--- src/rtl/mod_mem_writer.sv ---
// Write-side front end of the modulation sample memory: buffers 16-bit bus words in a
// small FIFO and unpacks each into two consecutive 8-bit BRAM writes.
module mod_mem_writer #(
    parameter int FIFO_DEPTH = 4
) (
    input  logic        CLK,
    input  logic        RST,
    input  logic        BUS_EN,
    input  logic        BUS_WE,
    input  logic [13:0] BUS_ADDR,
    input  logic [15:0] BUS_DATA,
    input  logic        SEGMENT,
    input  logic        CLR_OVERFLOW,
    output logic        MEM_WE,
    output logic        MEM_SEGMENT,
    output logic [14:0] MEM_ADDR,
    output logic [7:0]  MEM_DATA,
    output logic        BUSY,
    output logic        OVERFLOW
);

    localparam int IDX_W = $clog2(FIFO_DEPTH);
    localparam int PTR_W = IDX_W + 1;

    typedef struct packed {
        logic        seg;
        logic [13:0] addr;
        logic [15:0] data;
    } entry_t;

    typedef enum logic [1:0] {IDLE, LO, HI} state_t;

    entry_t            fifo_mem [FIFO_DEPTH];
    logic [PTR_W-1:0]  wr_ptr_q, wr_ptr_d;
    logic [PTR_W-1:0]  rd_ptr_q, rd_ptr_d;
    logic              overflow_q;
    state_t            state_q;
    logic              mem_we_q, mem_seg_q, busy_q;
    logic [14:0]       mem_addr_q;
    logic [7:0]        mem_data_q, hi_q;

    logic   bus_write, empty, full, push, drop, pop, busy_d;
    entry_t head;

    assign bus_write = BUS_EN & BUS_WE;
    assign empty     = (wr_ptr_q == rd_ptr_q);
    assign full      = (wr_ptr_q[IDX_W] != rd_ptr_q[IDX_W]) &&
                       (wr_ptr_q[IDX_W-1:0] == rd_ptr_q[IDX_W-1:0]);
    assign push      = bus_write & ~full;
    assign drop      = bus_write & full;
    assign pop       = ~empty && (state_q == IDLE || state_q == HI);
    assign head      = fifo_mem[rd_ptr_q[IDX_W-1:0]];

    assign wr_ptr_d  = wr_ptr_q + PTR_W'(push);
    assign rd_ptr_d  = rd_ptr_q + PTR_W'(pop);
    // Busy next cycle if anything stays queued or the FSM will be in LO/HI.
    assign busy_d    = (wr_ptr_d != rd_ptr_d) || pop || (state_q == LO);

    // NOTE: FIFO storage has no reset; the pointers alone define which entries are valid.
    always_ff @(posedge CLK) begin
        if (push) begin
            fifo_mem[wr_ptr_q[IDX_W-1:0]] <= '{seg: SEGMENT, addr: BUS_ADDR, data: BUS_DATA};
        end
    end

    // NOTE: all state updates use non-blocking assignments so every register sees pre-edge values.
    always_ff @(posedge CLK) begin
        if (RST) begin
            wr_ptr_q   <= '0;
            rd_ptr_q   <= '0;
            overflow_q <= 1'b0;
        end else begin
            wr_ptr_q <= wr_ptr_d;
            rd_ptr_q <= rd_ptr_d;
            if (drop) begin
                overflow_q <= 1'b1;
            end else if (CLR_OVERFLOW) begin
                overflow_q <= 1'b0;
            end
        end
    end

    always_ff @(posedge CLK) begin
        if (RST) begin
            state_q    <= IDLE;
            mem_we_q   <= 1'b0;
            mem_seg_q  <= 1'b0;
            mem_addr_q <= '0;
            mem_data_q <= '0;
            hi_q       <= '0;
            busy_q     <= 1'b0;
        end else begin
            busy_q   <= busy_d;
            mem_we_q <= 1'b0;
            case (state_q)
                LO: begin
                    state_q       <= HI;
                    mem_we_q      <= 1'b1;
                    mem_addr_q[0] <= 1'b1;
                    mem_data_q    <= hi_q;
                end
                IDLE, HI: begin
                    if (pop) begin
                        state_q    <= LO;
                        mem_we_q   <= 1'b1;
                        mem_seg_q  <= head.seg;
                        mem_addr_q <= {head.addr, 1'b0};
                        mem_data_q <= head.data[7:0];
                        hi_q       <= head.data[15:8];
                    end else begin
                        state_q <= IDLE;
                    end
                end
                default: state_q <= IDLE;
            endcase
        end
    end

    assign MEM_WE      = mem_we_q;
    assign MEM_SEGMENT = mem_seg_q;
    assign MEM_ADDR    = mem_addr_q;
    assign MEM_DATA    = mem_data_q;
    assign BUSY        = busy_q;
    assign OVERFLOW    = overflow_q;

endmodule

--- config.mk ---
export PLATFORM = ihp-sg13g2
export DESIGN_NAME = mod_mem_writer
export DESIGN_NICKNAME = d
export VERILOG_FILES = /design/src/rtl/mod_mem_writer.sv
export SDC_FILE = /design/constraint.sdc
export NUM_CORES = 1
export LEC_CHECK = 0
export ABC_AREA = 1
export BUFFER_PORTS_ARGS = -buffer_cell sg13g2_buf_2
export CORE_MARGIN = 25
export CORE_UTILIZATION = 47
export CTS_CLUSTER_DIAMETER = 50
export DETAILED_ROUTE_END_ITERATION = 7
export PLACE_DENSITY = 0.67
export SLEW_MARGIN = 30
export SYNTH_ARGS = -nofsm -noshare
export SYNTH_HDL_FRONTEND = slang
export SYNTH_SLANG_ARGS = --single-unit
--- constraint.sdc ---
create_clock -name CLK -period 3.21 [get_ports CLK]
set_clock_uncertainty 0.2 [all_clocks]
set_input_delay 0 -clock CLK [delete_from_list [all_inputs] [get_ports CLK]]
set_output_delay 0 -clock CLK [all_outputs]
set_load 0.02 [all_outputs]
==> results of run 1 <==
==> repair_timing <==
action / 4_1_cts / 5_1_grt
endpoints found under the hold margin: 154 / 0
setup buffers: 0 / 0
hold buffers: 39 / 0
endpoints found under the setup margin: 0 / 0
==> final cells by class <==
| type | instances | area share (%) |
|---|---|---|
| multi-input combinational | 536 | 25.9 |
| clock buffer | 49 | 8.44 |
| sequential | 167 | 45.9 |
| inverter | 95 | 2.90 |
| tie | 167 | 6.80 |
| timing repair buffer | 179 | 9.90 |
| clock inverter | 7 | 0.214 |
==> where the power goes <==
part	total [mW]	switching (mW)	internal (mW)
Clock	2.16	0.675	1.48
Combinational	1.29	0.818	0.475
Sequential	3.68	0.176	3.51
==> layer usage <==
layer	share of wire [%]	vias to the layer above	global-route usage, %
Metal2	53	2800	17.7
Metal1	-	3456	-
Metal5	0	-	0
Metal3	45	80	11.7
Metal4	1.9	0	0
==> metrics by stage <==
step	std cells	total power, mW	utilization [%]	hold slack, ns	worst slack, ns
after global routing	1200	7.48	60.8	0.0101	0.979
after floorplan	1025	4.55	-	-0.0520	1.90
after CTS	1200	7.17	60.8	0.00343	1.15
after global placement	1105	4.94	53.4	0.0213	1.34
final	1200	7.13	60.8	0.0282	1.16
after detailed placement	1105	4.97	53.4	0.0196	1.26
==> Yosys cell counts, drive strengths merged <==
| library cell | instances | share of area, % |
|---|---|---|
| o21ai | 226 | 15 |
| dfrbpq | 167 | 58 |
| nand2 | 161 | 8.4 |
| inv | 95 | 3.7 |
| a21oi | 65 | 4.2 |
| buf | 60 | 5.2 |
| nor2 | 32 | 1.7 |
| nand2b | 17 | 1.1 |
| nand3 | 16 | 1.0 |
| xnor2 | 8 | 0.83 |
| mux2 | 3 | 0.39 |
| nand4 | 3 | 0.23 |
| nor2b | 2 | 0.13 |
| nor3 | 2 | 0.18 |
| tiehi | 1 | 0.052 |
| xor2 | 1 | 0.10 |
==> how the worst max path moves through the flow <==
stage                startpoint               to  depth (start not counted)
floorplan           rd_ptr_q[0]  fifo_mem[0][10]                         10
global placement    rd_ptr_q[1]  fifo_mem[0][23]                          9
detailed placement  rd_ptr_q[1]  fifo_mem[0][27]                          9
CTS                      BUS_EN  fifo_mem[0][27]                         12
global route             BUS_EN  fifo_mem[0][27]                         12
finish                   BUS_EN  fifo_mem[0][27]                         12
==> worst max-delay path: stages <==
cell	delay, ns
dlygate4sd3_1	0.34
buf_2	0.07
nand2_1	0.07
dlygate4sd3_1	0.42
inv_1	0.10
nand2_1	0.11
inv_1	0.08
nand3_1	0.32
buf_1	0.21
buf_1	0.15
buf_1	0.13
o21ai_1	0.09
==> registers in the layout (all words and copies together), names as in the netlist <==
signal / flops
wr_ptr_q: 3
MEM_ADDR: 15
rd_ptr_q: 3
MEM_WE: 1
fifo_mem: 124
hi_q: 8
OVERFLOW: 1
MEM_SEGMENT: 1
MEM_DATA: 8
BUSY: 1
state_q: 2
==> cell families (layout without fill, tap and decap cells) <==
family                 count (synthesis)  in the layout  share of synthesized area [%]
other                                  1            167                         0.0517
flip-flops                           167            167                           58.2
XOR/XNOR                               9              9                          0.930
AO/OA/AOI/OAI                        291            291                           18.8
multiplexers                           3              3                          0.387
AND/OR/NAND/NOR                      233            233                           12.7
buffers and inverters                155            330                           8.90
==> metrics.csv, run 1 <==
metric,value,unit
netlist_area,14000,um2
metal4WireLength,488,um
final_layout_size_suffix_gt1_share,9.50,%
peakVddDrop,9.71,mV
synth_cell_types,21,
postSynthCellCount,859,
yosysWarnings,1,
endpoint_kind,flop,
arrival,2.09,ns
final_cell_mix,"o21ai_1, dfrbpq_1, tiehi, nand2_1, inv_1",
die_h,223,um
globalplace.congestion,0.479,
fin_crit_sh,63.9,%
hold_path_class,input pin to flop,
r2r_start,rd_ptr_q[1],
slew_viol_final,0,
drtIter0Drc,282,
min_to,MEM_ADDR[1],
status,finished with violations,
ant_nets,0,
path_max_fanout,8,
hpwl,19300,um
mostFrequentLayoutCell,o21ai_1,
maxCapViolCount,0,
power.leakage,823,nW
vias,6336,
rows,45,
dpl_cell_area,15600,um2
tightest_slew,0.424,ns
cts_resized,0,
holdPathStages,5,
cts_tree,done,
violations,fanout limit,
start_kind,input pin,
fill_cells,1571,
grt_overflow_total,0,
drc,0,
wirelength,25900,um
die_w,223,um
finalInstanceArea,17800,um2
wl_metal3,11700,um
hp-start,RST,
fin_setup_tns,0,ns
fmax,487,MHz
cts_max_level,5,
grt_max_degree,17,
drt-metal2-wl,13700,um
boundaryPins,63,
critPathKind,input pin to flop,
ys_ff_latch,167,
reg2regPathDepth,9,
wire_per_inst,21.5,um
cts_buffer_depth,3,
required,3.25,ns
grt_pass1_wl,41500,um
core,29300,um2
postSynthAreaPerCell,16.4,um2
grt_pass1_vias,6631,
antenna_found_initial,0,
grt_setup_unrepaired,false,
seq_area,8180,um2
rrSetupSlack,1.26,ns
dieArea,49700,um2
first_pass_iters,4,
num_tap_cells,0,
powerDensity,400,nW/um2
hold_viol,0,
path_clk_slew,0.03,ns
initial_core_util,47.9,%
r2r-end,fifo_mem[0][27],
drv_fanout,1,
finalSetupViolCount,0,
n_antenna_cell,0,
clock-sinks,167,
grt_usage,7.19,%
numCtsBuffers,49,
clockRootBuffer,buf_8,
portBuffers,62,
multiInputGateArea,4610,um2
fin_nets,1231,
relSlewSlack,83.1,%
vias_per_cell,5.28,
syn2layout_area_growth,26.9,%
clkLatencyLatePin,0.37,ns
synth-seq-area-share,58.2,%
min_period,2.05,ns
(Power assumes the default switching activity.)
==> run 2, diff against run 1 <==
--- a/config.mk
+++ b/config.mk
@@ -5,7 +5,7 @@
 export SDC_FILE = /design/constraint.sdc
 export NUM_CORES = 1
 export LEC_CHECK = 0
-export ABC_AREA = 1
+export ABC_AREA = 0
 export BUFFER_PORTS_ARGS = -buffer_cell sg13g2_buf_2
 export CORE_MARGIN = 25
 export CORE_UTILIZATION = 47
==> constraint.sdc (replaced) <==
create_clock -name CLK -period 2.1 [get_ports CLK]
set_clock_uncertainty 0.2 [all_clocks]
set_input_delay 0 -clock CLK [delete_from_list [all_inputs] [get_ports CLK]]
set_output_delay 0 -clock CLK [all_outputs]
set_load 0.02 [all_outputs]
==> metrics.csv, run 2 <==
metric,value,unit,change
status,finished with violations,,
violations,fanout limit,,
clockRootBuffer,buf_8,,
required,2.15,ns,-1.10 ns
first_pass_iters,4,,unchanged
path_delay_family,buffers and inverters,,
grt_pass1_vias,5437,,-18%
grt_max_degree,17,,unchanged
boundaryPins,63,,unchanged
die_h,221,um,-1.0%
min_to,fifo_mem[0][1],,
powerDensity,635,nW/um2,+59%
globalplace.congestion,0.506,,+5.7%
numCtsBuffers,49,,unchanged
crit_chain,"dlygate4sd3_1, buf_2, nand2_1, dlygate4sd3_1, nor3_1, nand2_1, buf_8, buf_8, mux2_1",,
initial_core_util,48.4,%,+0.45 points
grt_setup_unrepaired,false,,
hp-start,BUS_DATA[1],,
fmax,536,MHz,
die_w,221,um,-1.0%
wire_per_inst,27.6,um,+28%
grt_overflow_total,0,,unchanged
holdPathStages,3,,-2
n_antenna_cell,0,,unchanged
largest_reg_flops,124,,unchanged
path_max_fanout,8,,unchanged
hold_viol,0,,unchanged
min_period,1.87,ns,
grt_pass1_wl,38300,um,-7.7%
peakVddDrop,11.3,mV,+17%
drc,0,,unchanged
drtIter0Drc,150,,-47%
reg2regPathDepth,6,,-3
relSlewSlack,81.8,%,-1.3 points
final_layout_size_suffix_gt1_share,14.6,%,+5.1 points
maxCapViolCount,0,,unchanged
clkLatencyLatePin,0.37,ns,about the same
vias,4894,,-23%
cp_slowest_cell,dlygate4sd3_1,,
critPathKind,input pin to flop,,
fin_setup_tns,0,ns,unchanged
hpwl,18000,um,-7.0%
netlist_area,13700,um2,-2.7%
hold_path_class,input pin to flop,,
cts_max_level,5,,unchanged
crit_buf_inv,5,,-3
endpoint_kind,flop,,
num_tap_cells,0,,unchanged
yosysWarnings,1,,unchanged
drv_fanout,1,,unchanged
ant_nets,0,,unchanged
post-synth-top-area-cell,dfrbpq_1,,
r2r-end,MEM_ADDR[4],,
ys_top_cells_by_count,"dfrbpq_1, mux2_1, nand2_1",,
cts_tree,done,,
holdWs,0.0156,ns,-0.0126 ns
postSynthCellCount,536,,-38%
fin_nets,913,,-26%
synth_cell_types,29,,+38%
slew_viol_final,0,,unchanged
rows,44,,-2.2%
start_kind,input pin,,
synth-seq-area-share,59.8,%,+1.6 points
final_cell_mix,"dfrbpq_1, tiehi, mux2_1, buf_2, dlygate4sd3_1",,
arrival,1.92,ns,-0.17 ns
ys_ff_latch,167,,unchanged
synth.top_cell.area_share,59.8,%,+1.6 points
synth_most_common_cell,dfrbpq_1,,
power.leakage,788,nW,-4.2%
cts_buffer_depth,3,,unchanged
tightest_slew,0.456,ns,+0.0321 ns
rrSetupSlack,0.31,ns,-0.95 ns
portBuffers,62,,unchanged
r2r_start,rd_ptr_q[2],,
cts_setup_buffers,0,,unchanged
finalSetupViolCount,0,,unchanged
path_clk_slew,0.02,ns,about the same
antenna_found_initial,0,,unchanged
wirelength,24400,um,-5.7%
dieArea,48600,um2,-2.1%
core,28300,um2,-3.6%
wl_metal3,10600,um,-9.2%
synth_ff_type,dfrbpq_1,,
cts_hold_buf,54,,+38%
grt_usage,6.94,%,-0.24 points
metal4WireLength,223,um,-54%
ys_top_cells_by_area,"dfrbpq_1, mux2_1, mux4_1",,
fin_crit_sh,88.8,%,
cts_resized,0,,unchanged
vias_per_cell,5.55,,+5.1%
postSynthAreaPerCell,25.5,um2,+56%
syn2layout_area_growth,29.8,%,
max_stage_delay,0.42,ns,about the same
drt-metal2-wl,13600,um,-0.91%
clock-sinks,167,,unchanged
run 2: metrics by stage:
step                setup WS (ns)  cells  cell area [um2]  utilization [%]  power, mW
global placement            0.337    771            15300             54.2       7.91
floorplan                   0.717    702            14900                -       7.36
global route                0.135    882            17800             62.8       11.7
finish                      0.234    882            17800             62.8       11.3
detailed placement          0.321    771            15300             54.2       7.96
CTS                         0.232    881            17700             62.8       11.3
run 2: power breakdown:
group	total (mW)	internal (mW)	switching (mW)
clock	3.29	2.27	1.03
combinational	2.26	1.19	1.07
sequential	5.72	5.40	0.313
total	11.3	8.86	2.41
run 2: worst register-to-register path: stages (launching register included):
cell and delay, ns:
dfrbpq_1 0.25, xnor2_1 0.29, nand3_1 0.24, nand2b_1 0.25, buf_1 0.25, nand2_1 0.09
a21oi_1 0.09
run 2: layer usage:
metal	GRT usage, %	share of wire, %	vias up
Metal1	-	-	2608
Metal2	17.5	56	2247
Metal3	11.0	43	39
Metal4	0	0.91	0
Metal5	0	0	-
run 2: how the worst max path moves through the flow:
stage / from / to / slack (ns) / cells past startpoint
3_5_place_dp: rd_ptr_q[2] / hi_q[2] / 0.32 / 6
5_1_grt: BUS_WE / fifo_mem[1][22] / 0.14 / 8
4_1_cts: BUS_EN / fifo_mem[1][10] / 0.23 / 9
3_3_place_gp: rd_ptr_q[2] / hi_q[4] / 0.34 / 6
2_1_floorplan: rd_ptr_q[2] / fifo_mem[0][0] / 0.72 / 7
6_report: BUS_WE / fifo_mem[1][10] / 0.23 / 9
run 2: final cells by class:
class | count | area [um2]
inverter | 5 | 27.2
fill | 1360 | 10500
clock buffer | 49 | 1500
tie | 167 | 1210
clock inverter | 7 | 38.1
sequential | 167 | 8180
multi-input combinational | 324 | 4940
timing repair buffer | 163 | 1850
run 2: cell families (layout without fill, tap and decap cells):
| logic type | Yosys count | after routing | share of synthesized area, % |
|---|---|---|---|
| XOR/XNOR | 8 | 8 | 0.849 |
| flip-flops | 167 | 167 | 59.8 |
| other | 1 | 167 | 0.0531 |
| multiplexers | 155 | 155 | 25.1 |
| buffers and inverters | 44 | 224 | 3.99 |
| AND/OR/NAND/NOR | 95 | 95 | 5.55 |
| AO/OA/AOI/OAI | 66 | 66 | 4.62 |
==> run 3, diff against run 2 <==
--- a/config.mk
+++ b/config.mk
@@ -9,6 +9,7 @@
 export BUFFER_PORTS_ARGS = -buffer_cell sg13g2_buf_2
 export CORE_MARGIN = 25
 export CORE_UTILIZATION = 47
+export CTS_BUF_LIST = sg13g2_buf_8
 export CTS_CLUSTER_DIAMETER = 50
 export DETAILED_ROUTE_END_ITERATION = 7
 export PLACE_DENSITY = 0.67
==> metrics.csv, run 3 (synthesized netlist as in run 2, its figures left out) <==
metric,value,unit,change
hold_viol,0,,unchanged
ant_nets,0,,unchanged
clockRootBuffer,buf_8,,
die_w,221,um,unchanged
vias_per_cell,5.58,,+0.50%
rrSetupSlack,0.33,ns,+0.02 ns
dpl_cell_area,15300,um2,unchanged
cp-endpoint,fifo_mem[0][28],,
fin_nets,895,,-2.0%
grt_max_degree,17,,unchanged
hold_path_class,input pin to flop,,
core,28300,um2,unchanged
dieArea,48600,um2,unchanged
power,10.6,mW,-5.9%
grt_pass1_vias,5377,,-1.1%
portBuffers,62,,unchanged
power.leakage,809,nW,+2.7%
hpwl,18000,um,unchanged
clkLatencyLatePin,0.30,ns,-0.07 ns
max_stage_delay,0.44,ns,+0.02 ns
vias,4818,,-1.6%
globalplace.congestion,0.506,,unchanged
antenna_found_initial,0,,unchanged
drc,0,,unchanged
endpoint_kind,flop,,
powerDensity,619,nW/um2,-2.4%
cp.depth,8,,-1
path_clk_slew,0.03,ns,about the same
syn2layout_area_growth,25.1,%,
cts_buffer_depth,3,,unchanged
largest_reg_flops,124,,unchanged
wire_per_inst,27.9,um,+0.97%
violations,fanout limit,,
die_h,221,um,unchanged
crit_top_cell,dlygate4sd3_1,,
grt_pass1_wl,37800,um,-1.4%
path_max_fanout,7,,-1
maxCapViolCount,0,,unchanged
r2r-end,hi_q[2],,
boundaryPins,63,,unchanged
numCtsBuffers,49,,unchanged
cts_setup_buffers,0,,unchanged
path_delay_family,buffers and inverters,,
grt_usage,6.82,%,-0.13 points
place_inst,771,,unchanged
slew_viol_final,0,,unchanged
final.setup.worst_slack,0.194,ns,-0.0406 ns
reg2regPathDepth,6,,unchanged
final_cell_mix,"dfrbpq_1, tiehi, mux2_1, buf_2, nand2_1",,
fin_crit_sh,90.8,%,+1.9 points
tightest_slew,0.445,ns,-0.0117 ns
fin_setup_tns,0,ns,unchanged
arrival,1.89,ns,-0.03 ns
status,finished with violations,,
required,2.09,ns,-0.06 ns
wirelength,24100,um,-1.1%
clock-sinks,167,,unchanged
cts_tree,done,,
finalInstanceArea,17100,um2,-3.6%
critPathLaunch,BUS_WE,,
final_layout_size_suffix_gt1_share,14.9,%,+0.30 points
layout.cells.non_filler,864,,-2.0%
rows,44,,unchanged
finalSetupViolCount,0,,unchanged
start_kind,input pin,,
cp_slowest_cell,dlygate4sd3_1,,
crit_chain,"dlygate4sd3_1, buf_2, and2_1, dlygate4sd3_1, nand3_1, nor2_2, buf_1, mux2_1",,
cts_max_level,5,,unchanged
initial_core_util,48.4,%,unchanged
fmax,525,MHz,-2.1%
min_period,1.91,ns,+0.0406 ns
hp-start,RST,,
critPathKind,input pin to flop,,
drtIter0Drc,147,,-2.0%
crit_buf_inv,4,,-1
grt_setup_unrepaired,false,,
first_pass_iters,4,,unchanged
cts_resized,0,,unchanged
fill_cells,1417,,+4.2%
grt_overflow_total,0,,unchanged
num_tap_cells,0,,unchanged
relSlewSlack,82.3,%,+0.47 points
peakVddDrop,11.2,mV,-1.4%
drv_fanout,1,,unchanged
n_antenna_cell,0,,unchanged
r2r_start,rd_ptr_q[2],,
pre_cts_ws,0.321,ns,unchanged
-- run 3: cell types whose count changed in the layout (fill, tap and decap cells not counted), sizes merged --
cell,change
dlygate4sd3,-18
-- run 3: timing repair --
item / in CTS / in global routing
hold endpoints to repair: 148 / 0
hold buffers: 37 / 0
endpoints found under the setup margin: 0 / 0
-- run 3: tightest hold or removal path, delay by kind of cell --
family / cells / cell delay, ns
AOI/OAI and AO/OA: 1 / 0.05
buffers and inverters: 2 / 0.47
-- run 3: routing by layer --
layer	part of all wire [%]	vias to the layer above	wire length (um)	global-route usage, %
Metal1	-	2572	-	-
Metal2	55	2194	13200	16.8
Metal3	44	52	10600	11.1
Metal4	0.97	0	234	0
Metal5	0	-	0	0
-- run 3: where the power goes --
| group | internal, mW | total, mW | switching, mW |
|---|---|---|---|
| Clock | 1.72 | 2.65 | 0.932 |
| Sequential | 5.40 | 5.72 | 0.313 |
| Combinational | 1.17 | 2.23 | 1.06 |
-- run 3: worst min-delay path by stage --
| stage | slack [ns] | end | cells past startpoint |
|---|---|---|---|
| 2_1_floorplan | -0.07 | fifo_mem[0][0] | 1 |
| 3_3_place_gp | -0.01 | MEM_ADDR[6] | 2 |
| 3_5_place_dp | 0.01 | MEM_ADDR[8] | 2 |
| 4_1_cts | 0.05 | MEM_ADDR[8] | 3 |
| 5_1_grt | 0.04 | MEM_ADDR[7] | 3 |
| 6_report | 0.05 | MEM_ADDR[7] | 3 |
-- run 3: cell type report --
type	instances	area (um2)	share of cell area [%]
multi-input combinational	324	4940	28.9
clock inverter	7	38.1	0.223
inverter	5	27.2	0.159
clock buffer	49	1160	6.76
sequential	167	8180	47.8
timing repair buffer	145	1560	9.11
tie	167	1210	7.08
-- run 3: stage by stage --
stage	util (%)	hold slack [ns]
floorplan	-	-0.0709
global placement	54.2	-0.0129
detailed placement	54.2	0.0116
CTS	60.5	0.0471
global route	60.5	0.0433
finish	60.5	0.0525
